===== src/rtl/range_cnt_pkg.sv =====
// ----------------------------------------------------------------------------
// range_cnt_pkg
// Shared constants and the parameter-legality check for range_step_counter
// and its event_qual sub-block.
//   MODE_SAT / MODE_WRAP   : values for WRAP_MODE
//   MODE_LEVEL / MODE_EDGE : values for EDGE_MODE
//   range_cnt_params_ok()  : 1 when a parameter set is legal
// ----------------------------------------------------------------------------
package range_cnt_pkg;

  localparam int unsigned MODE_SAT   = 0;
  localparam int unsigned MODE_WRAP  = 1;
  localparam int unsigned MODE_LEVEL = 0;
  localparam int unsigned MODE_EDGE  = 1;

  function automatic bit range_cnt_params_ok(
    input int unsigned width,
    input int unsigned min_val,
    input int unsigned max_val,
    input int unsigned step,
    input int unsigned evt_w,
    input int unsigned wrap_mode,
    input int unsigned edge_mode,
    input int unsigned lap_w
  );
    bit ok;
    ok = 1'b1;
    if (width < 1 || width > 31)                                   ok = 1'b0;
    if (min_val > max_val)                                         ok = 1'b0;
    if (longint'(max_val) >= (longint'(1) << width))               ok = 1'b0;
    if (step < 1)                                                  ok = 1'b0;
    if (longint'(step) > longint'(max_val) - longint'(min_val) + 1) ok = 1'b0;
    if (evt_w < 1)                                                 ok = 1'b0;
    if (wrap_mode > MODE_WRAP)                                     ok = 1'b0;
    if (edge_mode > MODE_EDGE)                                     ok = 1'b0;
    if (lap_w < 1)                                                 ok = 1'b0;
    return ok;
  endfunction

endpackage


===== src/rtl/range_step_counter_event_qual.sv =====
// ----------------------------------------------------------------------------
// event_qual
// Qualifies a game event and produces the advance strobe for the counter.
//   clk_1H  in         game tick clock
//   endf    in         end-of-frame gate
//   seg_out in  EVT_W  event value, nonzero = event present
//   adv     out        advance strobe (level or rising-edge of the qualifier)
// ----------------------------------------------------------------------------
module event_qual
  import range_cnt_pkg::*;
#(
  parameter int unsigned EVT_W     = 10,
  parameter int unsigned EDGE_MODE = MODE_LEVEL
) (
  input  logic             clk_1H,
  input  logic             endf,
  input  logic [EVT_W-1:0] seg_out,
  output logic             adv
);

  logic q;
  logic q_q;

  assign q = endf && (seg_out != '0);

  // q_q tracks q even while the counter is held in reset, so a qualifier that
  // is already high at reset release is not mistaken for a fresh rising edge.
  always_ff @(posedge clk_1H) begin
    q_q <= q;
  end

  assign adv = (EDGE_MODE == MODE_EDGE) ? (q && !q_q) : q;

endmodule


===== src/rtl/range_step_counter.sv =====
// ----------------------------------------------------------------------------
// range_step_counter
// Bounded MIN_VAL..MAX_VAL counter stepping by STEP, up or down, on qualified
// game events; wraps or saturates at the bounds, pulses on a bound hit and
// counts wraps (laps) for the HUD / seven-segment path.
//   clk_1H    in          game tick clock
//   reset     in          synchronous active-high reset
//   endf      in          end-of-frame gate
//   seg_out   in  EVT_W   event value (nonzero = event)
//   dir       in          0 = up, 1 = down (sampled on advance cycles only)
//   clear     in          synchronous return to MIN_VAL, laps cleared
//   load      in          (RANGE_STEP_COUNTER_LOAD_EN only) load load_val
//   load_val  in  WIDTH   (RANGE_STEP_COUNTER_LOAD_EN only) value to load
//   seg_out7  out WIDTH   registered count
//   tc_pulse  out         one-cycle pulse after a wrap or clamp
//   laps      out LAP_W   saturating wrap counter
// Optional feature macro: RANGE_STEP_COUNTER_LOAD_EN
// ----------------------------------------------------------------------------
module range_step_counter
  import range_cnt_pkg::*;
#(
  parameter int unsigned WIDTH     = 5,
  parameter int unsigned MIN_VAL   = 10,
  parameter int unsigned MAX_VAL   = 18,
  parameter int unsigned STEP      = 1,
  parameter int unsigned EVT_W     = 10,
  parameter int unsigned WRAP_MODE = MODE_WRAP,
  parameter int unsigned EDGE_MODE = MODE_LEVEL,
  parameter int unsigned LAP_W     = 4
) (
  input  logic             clk_1H,
  input  logic             reset,
  input  logic             endf,
  input  logic [EVT_W-1:0] seg_out,
  input  logic             dir,
  input  logic             clear,
`ifdef RANGE_STEP_COUNTER_LOAD_EN
  input  logic             load,
  input  logic [WIDTH-1:0] load_val,
`endif
  output logic [WIDTH-1:0] seg_out7,
  output logic             tc_pulse,
  output logic [LAP_W-1:0] laps
);

  localparam bit PARAMS_OK = range_cnt_params_ok(WIDTH, MIN_VAL, MAX_VAL, STEP,
                                                 EVT_W, WRAP_MODE, EDGE_MODE, LAP_W);

  if (!PARAMS_OK) begin : g_bad_params
    $error("range_step_counter: illegal parameter set");
  end

  localparam logic [WIDTH-1:0] MIN_W  = WIDTH'(MIN_VAL);
  localparam logic [WIDTH-1:0] MAX_W  = WIDTH'(MAX_VAL);
  localparam logic [WIDTH-1:0] STEP_W = WIDTH'(STEP);
  localparam logic [WIDTH:0]   MIN_X  = (WIDTH+1)'(MIN_VAL);
  localparam logic [WIDTH:0]   MAX_X  = (WIDTH+1)'(MAX_VAL);
  localparam logic [WIDTH:0]   STEP_X = (WIDTH+1)'(STEP);

  typedef struct packed {
    logic             hit;
    logic [WIDTH-1:0] cnt;
  } step_t;

  // One advance from cnt. Comparisons are done one bit wider than the count so
  // cnt+STEP and MIN_VAL+STEP cannot overflow. hit flags a wrap or a clamp.
  // An out-of-range count (only reachable through a load) snaps to MIN_VAL
  // without counting as a bound hit.
  function automatic step_t step_sat_wrap(input logic [WIDTH-1:0] cnt, input logic down);
    step_t          r;
    logic [WIDTH:0] c;
    logic [WIDTH:0] sum;
    c     = {1'b0, cnt};
    sum   = c + STEP_X;
    r.hit = 1'b0;
    r.cnt = MIN_W;
    if (c < MIN_X || c > MAX_X) begin
      r.cnt = MIN_W;
    end else if (!down) begin
      if (sum <= MAX_X) begin
        r.cnt = sum[WIDTH-1:0];
      end else begin
        r.hit = 1'b1;
        r.cnt = (WRAP_MODE == MODE_WRAP) ? MIN_W : MAX_W;
      end
    end else begin
      if (c >= MIN_X + STEP_X) begin
        r.cnt = cnt - STEP_W;
      end else begin
        r.hit = 1'b1;
        r.cnt = (WRAP_MODE == MODE_WRAP) ? MAX_W : MIN_W;
      end
    end
    return r;
  endfunction

  logic             adv;
  step_t            nxt;
  logic [WIDTH-1:0] cnt_q, cnt_d;
  logic             tc_q, tc_d;
  logic [LAP_W-1:0] laps_q, laps_d;

  event_qual #(
    .EVT_W     (EVT_W),
    .EDGE_MODE (EDGE_MODE)
  ) u_event_qual (
    .clk_1H  (clk_1H),
    .endf    (endf),
    .seg_out (seg_out),
    .adv     (adv)
  );

  always_comb begin
    nxt    = step_sat_wrap(cnt_q, dir);
    cnt_d  = cnt_q;
    tc_d   = 1'b0;
    laps_d = laps_q;
    if (clear) begin
      cnt_d  = MIN_W;
      laps_d = '0;
    end
`ifdef RANGE_STEP_COUNTER_LOAD_EN
    else if (load) begin
      cnt_d = load_val;
    end
`endif
    else if (adv) begin
      cnt_d = nxt.cnt;
      tc_d  = nxt.hit;
      if (nxt.hit && (WRAP_MODE == MODE_WRAP) && (laps_q != {LAP_W{1'b1}})) begin
        laps_d = laps_q + 1'b1;
      end
    end
  end

  always_ff @(posedge clk_1H) begin
    if (reset) begin
      cnt_q  <= MIN_W;
      tc_q   <= 1'b0;
      laps_q <= '0;
    end else begin
      cnt_q  <= cnt_d;
      tc_q   <= tc_d;
      laps_q <= laps_d;
    end
  end

  assign seg_out7 = cnt_q;
  assign tc_pulse = tc_q;
  assign laps     = laps_q;

endmodule


===== config.mk =====
export PLATFORM = asap7
export DESIGN_NAME = range_step_counter
export DESIGN_NICKNAME = d
export VERILOG_FILES = /design/src/rtl/range_cnt_pkg.sv /design/src/rtl/range_step_counter_event_qual.sv /design/src/rtl/range_step_counter.sv
export SDC_FILE = /design/constraint.sdc
export NUM_CORES = 1
export LEC_CHECK = 0
export BUFFER_PORTS_ARGS = -buffer_cell BUFx2_ASAP7_75t_R
export CAP_MARGIN = 0
export CORE_UTILIZATION = 52
export CORNER = WC
export DETAILED_ROUTE_END_ITERATION = 16
export HOLD_SLACK_MARGIN = 2.0
export PLACE_DENSITY = 0.86
export RECOVER_POWER = 25
export SETUP_SLACK_MARGIN = 2.0
export SYNTH_ARGS = -nofsm -noshare
export SYNTH_HDL_FRONTEND = slang
export SYNTH_SLANG_ARGS = --single-unit
export TNS_END_PERCENT = 50

===== constraint.sdc =====
# times in ps, capacitances in fF
create_clock -name clk_1H -period 500 [get_ports clk_1H]
set_input_delay 50 -clock clk_1H [delete_from_list [all_inputs] [get_ports clk_1H]]
set_output_delay 50 -clock clk_1H [all_outputs]
set_load 0.5 [all_outputs]

Word level (Yosys, flattened, before mapping)
Cells that the tools add are included.

word-level totals
  register bits after elaboration = 10
  input port bits = 15
  output and inout bits = 10
  logic and storage cells = 26

cells by class
  add/subtract/negate cells = 3
  magnitude comparators = 4
  equality and inequality tests = 1
  multiplexer cells = 7
  bitwise gates (word level) = 1
  reductions and logical operators = 7

operator list
  cell                   number
  $mux W5                3
  $reduce_bool A10 Y1    1
  $add A5 B1 Y6 const B  1
  $le A6 B5 Y1 const B   1
  $mux W6                1
  $ge A5 B4 Y1 const B   1
  $gt A5 B5 Y1 const B   1
  $lt A5 B4 Y1 const B   1
  $sub A5 B1 Y5 const B  1
  $add A4 B1 Y4 const B  1
  $ne A4 B4 Y1 const B   1
  $mux W1                3
  $reduce_or A3 Y1       1
  $logic_and A1 B1 Y1    2
  $reduce_and A2 Y1      1
  $reduce_or A2 Y1       1
  $logic_or A1 B1 Y1     1
  $not A1 Y1             1

Depth between registers and ports, before layout
Gate-level depths: netlist of the first run.

  word-level depth = 7
  depth in mapped cells = 7
  gate-level depth less buffers = 5

Hierarchy
A second synthesis of the first run with hierarchy kept.

unflattened totals
  cells, all modules = 94
  area total of the unflattened synthesis = 11.562 um2

modules (own cells, without submodules)
  module              times used  cells each  area each (um2)  sequential area each (um2)
  range_step_counter  1           90          11.052           2.916
  event_qual          1           4           0.510            0.000

Worst setup path after synthesis of the first run
OpenSTA, ideal clock, no wires.

  path type = reg2reg
  start = register cnt_q[1], in the netlist seg_out7[1]
  end = register laps_q[1], in the netlist laps[1]
  setup time = 7.9 ps
  arrival time = 382.4 ps
  data required time = 492.1 ps
  path slack = 109.7 ps
  stages on the path, launching flop included = 8
  buffers on the path = 2
  clock period less this slack = 390.3 ps
  cells stage by stage = DFFHQNx1 -> BUFx6f -> OR2x6 -> AND4x2 -> OAI21x1 -> OR5x1 -> OA211x2 -> BUFx6f

between the ends
  longest elaborated chain between the ends = 7
  elaborated cells on any way between the ends = 12
  classes of those cells = add/sub (1); order compare (4); mux (4); reduce/logical (3)

ends and longest elaborated chain
  item                             RTL line                   text
  start, declared                  range_step_counter.sv:99   logic [WIDTH-1:0] cnt_q, cnt_d;
  start signal, assigned           range_step_counter.sv:142  cnt_q <= cnt_d;
  $add A5 B1 Y6                    range_step_counter.sv:74   sum = c + STEP_X;
  $le A6 B5 Y1                     range_step_counter.sv:80   if (sum <= MAX_X) begin
  $mux W1                          range_step_counter.sv:80
  $mux W6                          range_step_counter.sv:79   end else if (!down) begin
  $mux W1 (*)                      range_step_counter.sv:77   if (c < MIN_X || c > MAX_X) begin
  $logic_and A1 B1 Y1 (*)          range_step_counter.sv:130  if (nxt.hit && (WRAP_MODE == MODE_WRAP) && (laps_q != {LAP_W{1'b1}})) begin
  $reduce_and A2 Y1 (no line) (*)  -
  end signal, assigned             range_step_counter.sv:144  laps_q <= laps_d;
  end, declared                    range_step_counter.sv:101  logic [LAP_W-1:0] laps_q, laps_d;

Every way passes the cells marked *; elsewhere a longest branch is shown, timed or not.
A chain may end at the register's enable or synchronous reset.

Worst setup path after layout of the first run
  start = register cnt_q[0], in the netlist seg_out7[0]
  end = register laps_q[1], in the netlist laps[1]

The elaborated chain is that of the path after synthesis.

==> results.ini, run 1 <==
[worst_setup_path]
cpLargestDelayFamily=simple AND/OR/NAND/NOR gates
critical_path_arrival_ps=466
critPathRequiredTime_ps=551
critPathMaxStageDelay_ps=127
critPathMaxFanout=10
slowest_stage=DFFHQNx1
critical_path_buf_inv_count=0
critPathCaptureType=flip-flop
startpoint_type=flip-flop
crit_chain=OR2x6 > AND4x2 > OAI21x1 > OR5x1 > OA211x2
setup.worst_path.class=flip-flop to flip-flop

[die]
fp.dieW_um=6.74
start_util_pct=54.1
core_area_um2=21.6
ioPinCount=25
die_y_um=6.74
dieArea_um2=45.4
row_count=17

[outcome]
status=completed

[cells_and_area]
multiInputGateArea_um2=7.28
n_antenna_cell=0
final_core_util_pct=63.6
drive_above_1_share_pct=47.9
seq_area_um2=2.92
final_cells=151
fillers=144
synthToLayoutAreaGrowth_pct=17.6
nets=134
design_area_um2=13.7

[synthesis]
synth_largest_area_cell=DFFHQNx1
synth_area_per_cell_um2=0.119
synth-async-reset-ratio_pct=0
netlist.area_leader.share_pct=25.0
synth_nets=113
yosys_register_bits=10
syn_inst=98
yosysSeqAreaShare_pct=25.0
yosysWarnings=1
syn_area_um2=11.7
ys_types=29
ys.flop_type=DFFHQNx1
yosys-top-cells-area=DFFHQNx1 (25%), OA21x2 (7.0%), NOR2x1 (5.3%), BUFx6f (5.0%), OA211x2 (5.0%)

[clock_tree]
cts_buffer_depth=2
cts_setup_buffers=0
path_clk_slew_ps=26
cts_max_level=1
cts_buffers=3
root_buffer=BUFx2
cts.sinks=10
holdBufCountCts=0
cts_tree=done
clkLatencyLatePin_ps=57
ctsResizeCount=0

[global_route]
first_global_vias=949
grtUsageTotal_pct=6.68
grt-ovfl-total=0
top_usage_layer=M3
m3_usage_pct=14.3
grt_pass1_wl_um=375
m4_usage_pct=4.28
grt_start_max_net_pins=11
gr-usage-m2_pct=11.5

[routing]
wl_per_cell_um=1.48
m4WireLength_um=30
drcViolationCount=0
ant_nets=0
dr_wl_m3_um=111
vias_per_cell=6.19
firstDrtPassIters=4
wirelength_m2_um=71
vias=935
postRouteWirelength_um=224
drtIter0Drc=27

[sta]
tightest_slew_ps=127
timing.hold.ws_ps=45.3
finClkSkew_ps=3.42
finalWorstSetupSlack_ps=85.3
hold_viol_final=0
rsz0062_at_grt=false
clock.fmax_ghz=2.41
setup_violations=0
fin_crit_sh_pct=82.9
relSlewSlack_pct=60.4
maxSlewViolCount=0
fin_setup_tns_ps=0
fin_crit_ps=415

[place]
dpl_cell_area_um2=13.5
place_congestion=0.479
dp_hpwl_um=186
dp_slack_ps=90.3
dp_cells=148
portBuffers=24

[job]
cap_viol_max_count=0

[power]
leakage_nw=170
p_total_mw=0.0408
vdd.ir_drop.worst_mv=1.15
powerDensity_nw_per_um2=2980

[worst_hold_path]
hp-class=primary input to flip-flop

[worst paths after layout]
kind,startpoint,to,slack (ps),cells past startpoint
setup / recovery,seg_out7[0],laps[1],85,5
hold / removal,clear,seg_out7[0],45,3
setup reg to reg,seg_out7[0],laps[1],85,5
hold reg to reg,laps[2],laps[2],107,1
[synthesized netlist by cell type, types with 2 or more instances]
library cell / count
BUFx2: 2
AOI21x1: 2
OA211x2: 5
DFFHQNx1: 10
OR3x1: 6
NAND2x1: 4
OR4x1: 5
NOR2x1: 7
AND2x2: 2
AO21x1: 2
OR2x2: 6
BUFx3: 2
AOI211x1: 2
BUFx6f: 4
OA21x2: 8
OR5x1: 3
INVx2: 3
INVx1: 9
OAI21x1: 2
AND3x1: 5
[where the power goes]
group	switching [mW]	leakage (nW)	internal (mW)
Sequential	0.000977	27.1	0.0194
Combinational	0.00472	140	0.00526
Clock	0.00556	2.83	0.00479
[area by class of cell]
| type | instances | share of cell area [%] |
|---|---|---|
| Sequential cell | 10 | 21.3 |
| Tap cell | 34 | 7.23 |
| Multi-Input combinational cell | 68 | 53.0 |
| Clock buffer | 3 | 1.59 |
| Timing Repair Buffer | 24 | 12.8 |
| Inverter | 12 | 4.14 |
[flip-flops by register name, summed over array words and instances, names as in the netlist]
| name | cells |
|---|---|
| tc_pulse | 1 |
| laps | 4 |
| seg_out7 | 5 |
[cells in the final DEF, fill, tap and decap left out, types with 4 or more instances in the layout]
master	netlist	final
NOR2x1	7	7
DFFHQNx1	10	10
OA211x2	5	5
NAND2x1	4	4
OA21x2	8	8
OR4x1	5	5
AND3x1	5	5
OR3x1	6	6
BUFx2	2	27
OR2x2	6	6
INVx1	9	9
[routing by layer]
metal,part of all wire (%),vias up
M1,-,385
M2,32,468
M3,50,67
M4,13,15
M5,4.9,0
M6,0,0
M7,0,-
[worst register-to-register path, stage delays in order (launching register included)]
cell,delay [ps]
DFFHQNx1,127
OR2x6,61
AND4x2,61
OAI21x1,32
OR5x1,73
OA211x2,55
[kinds of logic after synthesis]
| group | synth area share, % |
|---|---|
| AOI/OAI and AO/OA | 26.8 |
| xor gates and xnor gates | 1.38 |
| buffers and inverters | 12.6 |
| DFF | 25.0 |
| and+or+nand+nor | 34.3 |
No activity file was read; power rests on OpenSTA's default activity.
==> run 2: changes to the inputs <==
Clock period 500 ps to 430 ps, I/O delays scaled along.
==> results.ini, run 2 (same netlist as run 1, synthesis figures left out) <==
[sta]
timing.hold.ws_ps=35.7
hold_viol_final=0
rsz0062_at_grt=false
fin_crit_sh_pct=94.0
fin_setup_tns_ps=0
setup_violations=0
fin_crit_ps=404
tightest_slew_ps=118
maxSlewViolCount=0
clock.fmax_ghz=2.47
finClkSkew_ps=4.68
relSlewSlack_pct=63.1
finalWorstSetupSlack_ps=25.9

[place]
dp_hpwl_um=185
place_congestion=0.492
dp_slack_ps=39.3
dpl_cell_area_um2=13.7
dp_cells=151
portBuffers=24

[clock_tree]
cts_buffers=3
path_clk_slew_ps=35
root_buffer=BUFx2
cts_buffer_depth=2
ctsResizeCount=0
holdBufCountCts=0
cts_setup_buffers=0
cts.sinks=10
clkLatencyLatePin_ps=60
cts_max_level=1
cts_tree=done

[worst_hold_path]
hp-class=primary input to flip-flop

[worst_setup_path]
startpoint_type=flip-flop
critical_path_arrival_ps=459
critPathRequiredTime_ps=485
critPathCaptureType=flip-flop
setup.worst_path.class=flip-flop to flip-flop
critPathMaxFanout=6

[die]
dieArea_um2=45.4
start_util_pct=54.1
die_y_um=6.74
fp.dieW_um=6.74
core_area_um2=21.6
row_count=17
ioPinCount=25

[global_route]
grt-ovfl-total=0
grtUsageTotal_pct=6.55
first_global_vias=926
grt_pass1_wl_um=369
grt_start_max_net_pins=11

[cells_and_area]
nets=137
final_cells=155
synthToLayoutAreaGrowth_pct=20.5
drive_above_1_share_pct=49.6
design_area_um2=14.1
layout_common_cells=BUFx2 (30), DFFHQNx1 (10), INVx1 (9), OA21x2 (8), NOR2x1 (7)
final_core_util_pct=65.2
final_common_cell=BUFx2
largest_register_ff_count=5
n_antenna_cell=0

[power]
vdd.ir_drop.worst_mv=1.72
powerDensity_nw_per_um2=3750
p_total_mw=0.0527
leakage_nw=177

[routing]
drcViolationCount=0
drtIter0Drc=38
firstDrtPassIters=4
vias=953
postRouteWirelength_um=231
wl_per_cell_um=1.49
ant_nets=0
vias_per_cell=6.15

[outcome]
status=completed

[job]
cap_viol_max_count=0

[run 2: cell types whose count changed in the layout (fill, tap and decap cells not counted)]
cell | previous run | this run
BUFx2 | 27 | 30
BUFx4f | 0 | 1
[run 2: cell type report]
class	instances	area, um2
Multi-Input combinational cell	68	7.28
Clock buffer	4	0.335
Fill cell	118	7.51
Sequential cell	10	2.92
Timing Repair Buffer	27	1.97
Inverter	12	0.569
Tap cell	34	0.991
[run 2: metal layers]
layer,up-vias,track usage (%),wire [um]
M1,392,-,-
M2,489,12.5,78
M3,56,13.3,113
M4,16,2.53,23
M5,0,3.78,14
M6,0,0,0
M7,-,0,0
[run 2: report_power, final]
group | internal, mW | total, mW | switching [mW]
sequential | 0.0224 | 0.0233 | 0.000848
combinational | 0.00628 | 0.0123 | 0.00589
clock | 0.00885 | 0.0171 | 0.00824
[run 2: critical path, cell delays in order, from the launching register on]
cell and delay [ps]:
DFFHQNx1 115, BUFx2 54, INVx2 22, OA211x2 46, NOR2x1 31, OR5x1 75
OA211x2 55
[run 2: path summary, 6_finish.rpt]
path	from	endpoint	slack [ps]	cells after the start
setup reg to reg	seg_out7[1]	laps[1]	26	6
setup / recovery	seg_out7[1]	laps[1]	26	6
hold reg to reg	laps[2]	laps[2]	106	1
hold / removal	clear	seg_out7[0]	36	3
==> run 3: changes to the inputs <==
Settings changed: REMOVE_ABC_BUFFERS set to 1.
==> results.ini, run 3 (same netlist as run 1, synthesis figures left out) <==
[power]
pwr-share-seq_pct=44.5
p_sw_mw=0.0147
vdd.ir_drop.worst_mv=1.66
p_clk_share_pct=32.2
powerDensity_nw_per_um2=3730
leakage_nw=177
p_comb_share_pct=23.3
power.internal_mw=0.0376
switching_share_pct=28.0

[global_route]
grt-ovfl-total=0
top_usage_layer=M2
grt_pass1_wl_um=387
first_global_vias=946
gr-usage-m2_pct=14.1
m3_usage_pct=13.2
grtUsageTotal_pct=6.94
m4_usage_pct=3.40
grt_start_max_net_pins=11

[sta]
fin_crit_ps=395
tightest_slew_ps=120
fin_crit_sh_pct=91.8
hold_viol_final=0
clock.fmax_ghz=2.53
rsz0062_at_grt=false
relSlewSlack_pct=62.6
finClkSkew_ps=3.71
setup_violations=0
fin_setup_tns_ps=0
maxSlewViolCount=0

[routing]
vias=944
wl_per_cell_um=1.46
drcViolationCount=0
vias_per_cell=6.09
firstDrtPassIters=2
postRouteWirelength_um=226
drtIter0Drc=21
ant_nets=0

[job]
cap_viol_max_count=0

[cells_and_area]
fillers=117
layout_common_cells=BUFx2 (30), DFFHQNx1 (10), INVx1 (9), OA21x2 (8), NOR2x1 (7)
drive_above_1_share_pct=49.6
synthToLayoutAreaGrowth_pct=20.5
design_area_um2=14.1
final_cells=155
nets=137
largest_register_ff_count=5
n_antenna_cell=0
final_common_cell=BUFx2

[clock_tree]
cts_buffer_depth=2
cts_buffers=3
cts_tree=done
cts.sinks=10
clkLatencyLatePin_ps=59
holdBufCountCts=0
ctsResizeCount=0
root_buffer=BUFx2
cts_setup_buffers=0
cts_max_level=1
path_clk_slew_ps=33

[place]
dpl_cell_area_um2=13.7
portBuffers=24
dp_cells=151
place_congestion=0.492
dp_hpwl_um=179

[die]
start_util_pct=54.1
core_area_um2=21.6
die_y_um=6.74
row_count=17
dieArea_um2=45.4
ioPinCount=25
fp.dieW_um=6.74

[outcome]
status=completed

[worst_setup_path]
critPathCaptureType=flip-flop
critPathRequiredTime_ps=486
setup.worst_path.class=flip-flop to flip-flop
critical_path_arrival_ps=451
startpoint_type=flip-flop
critPathMaxFanout=10

[worst_hold_path]
hp-class=primary input to flip-flop

-- run 3: cell counts in the layout (fill, tap and decap cells not counted) --
Identical to the previous run, type by type.
-- run 3: critical path: stages, from the launching register on --
cell	delay [ps]
DFFHQNx1	126
NAND2x1	44
AND3x1	58
OAI21x1	35
OR5x1	72
OA211x2	55
-- run 3: path summary, 6_finish.rpt --
check	from	endpoint	slack, ps	depth (start not counted)
setup reg to reg	seg_out7[2]	laps[1]	35	5
setup / recovery	seg_out7[2]	laps[1]	35	5
hold reg to reg	laps[2]	laps[2]	112	1
hold / removal	clear	laps[3]	31	3
-- run 3: power groups by stage --
stage | registers [mW] | clock network, mW | logic [mW]
finish | 0.0233 | 0.0169 | 0.0122
global route | 0.0234 | 0.0178 | 0.0128
CTS | 0.0233 | 0.0168 | 0.0122
detailed placement | 0.0241 | 0 | 0.0121
global placement | 0.0242 | 0 | 0.0120
floorplan | 0.0243 | 0 | 0.00821
-- run 3: cell type report --
| class | instances | area [um2] | area share, % |
|---|---|---|---|
| repair buffers | 27 | 1.97 | 14.0 |
| clock buffers | 4 | 0.335 | 2.39 |
| well taps | 34 | 0.991 | 7.05 |
| multi-input cells | 68 | 7.28 | 51.8 |
| flip-flops and latches | 10 | 2.92 | 20.7 |
| inverters | 12 | 0.569 | 4.05 |
-- run 3: stage by stage --
step | util, % | total power [mW] | setup WS [ps] | hold WS [ps]
6_report | 65.2 | 0.0524 | 35.2 | 31.2
4_1_cts | 65.2 | 0.0524 | 38.2 | 31.0
3_3_place_gp | 63.6 | 0.0362 | 48.0 | 101
3_5_place_dp | 63.6 | 0.0362 | 43.8 | 100
5_1_grt | 65.2 | 0.0540 | 20.7 | 29.4
2_1_floorplan | - | 0.0325 | 35.2 | 69.3
-- run 3: layer usage --
layer	part of all wire [%]	wire length, um
M6	0	0
M4	10	23
M7	0	0
M2	37	84
M3	46	105
M5	5.3	12
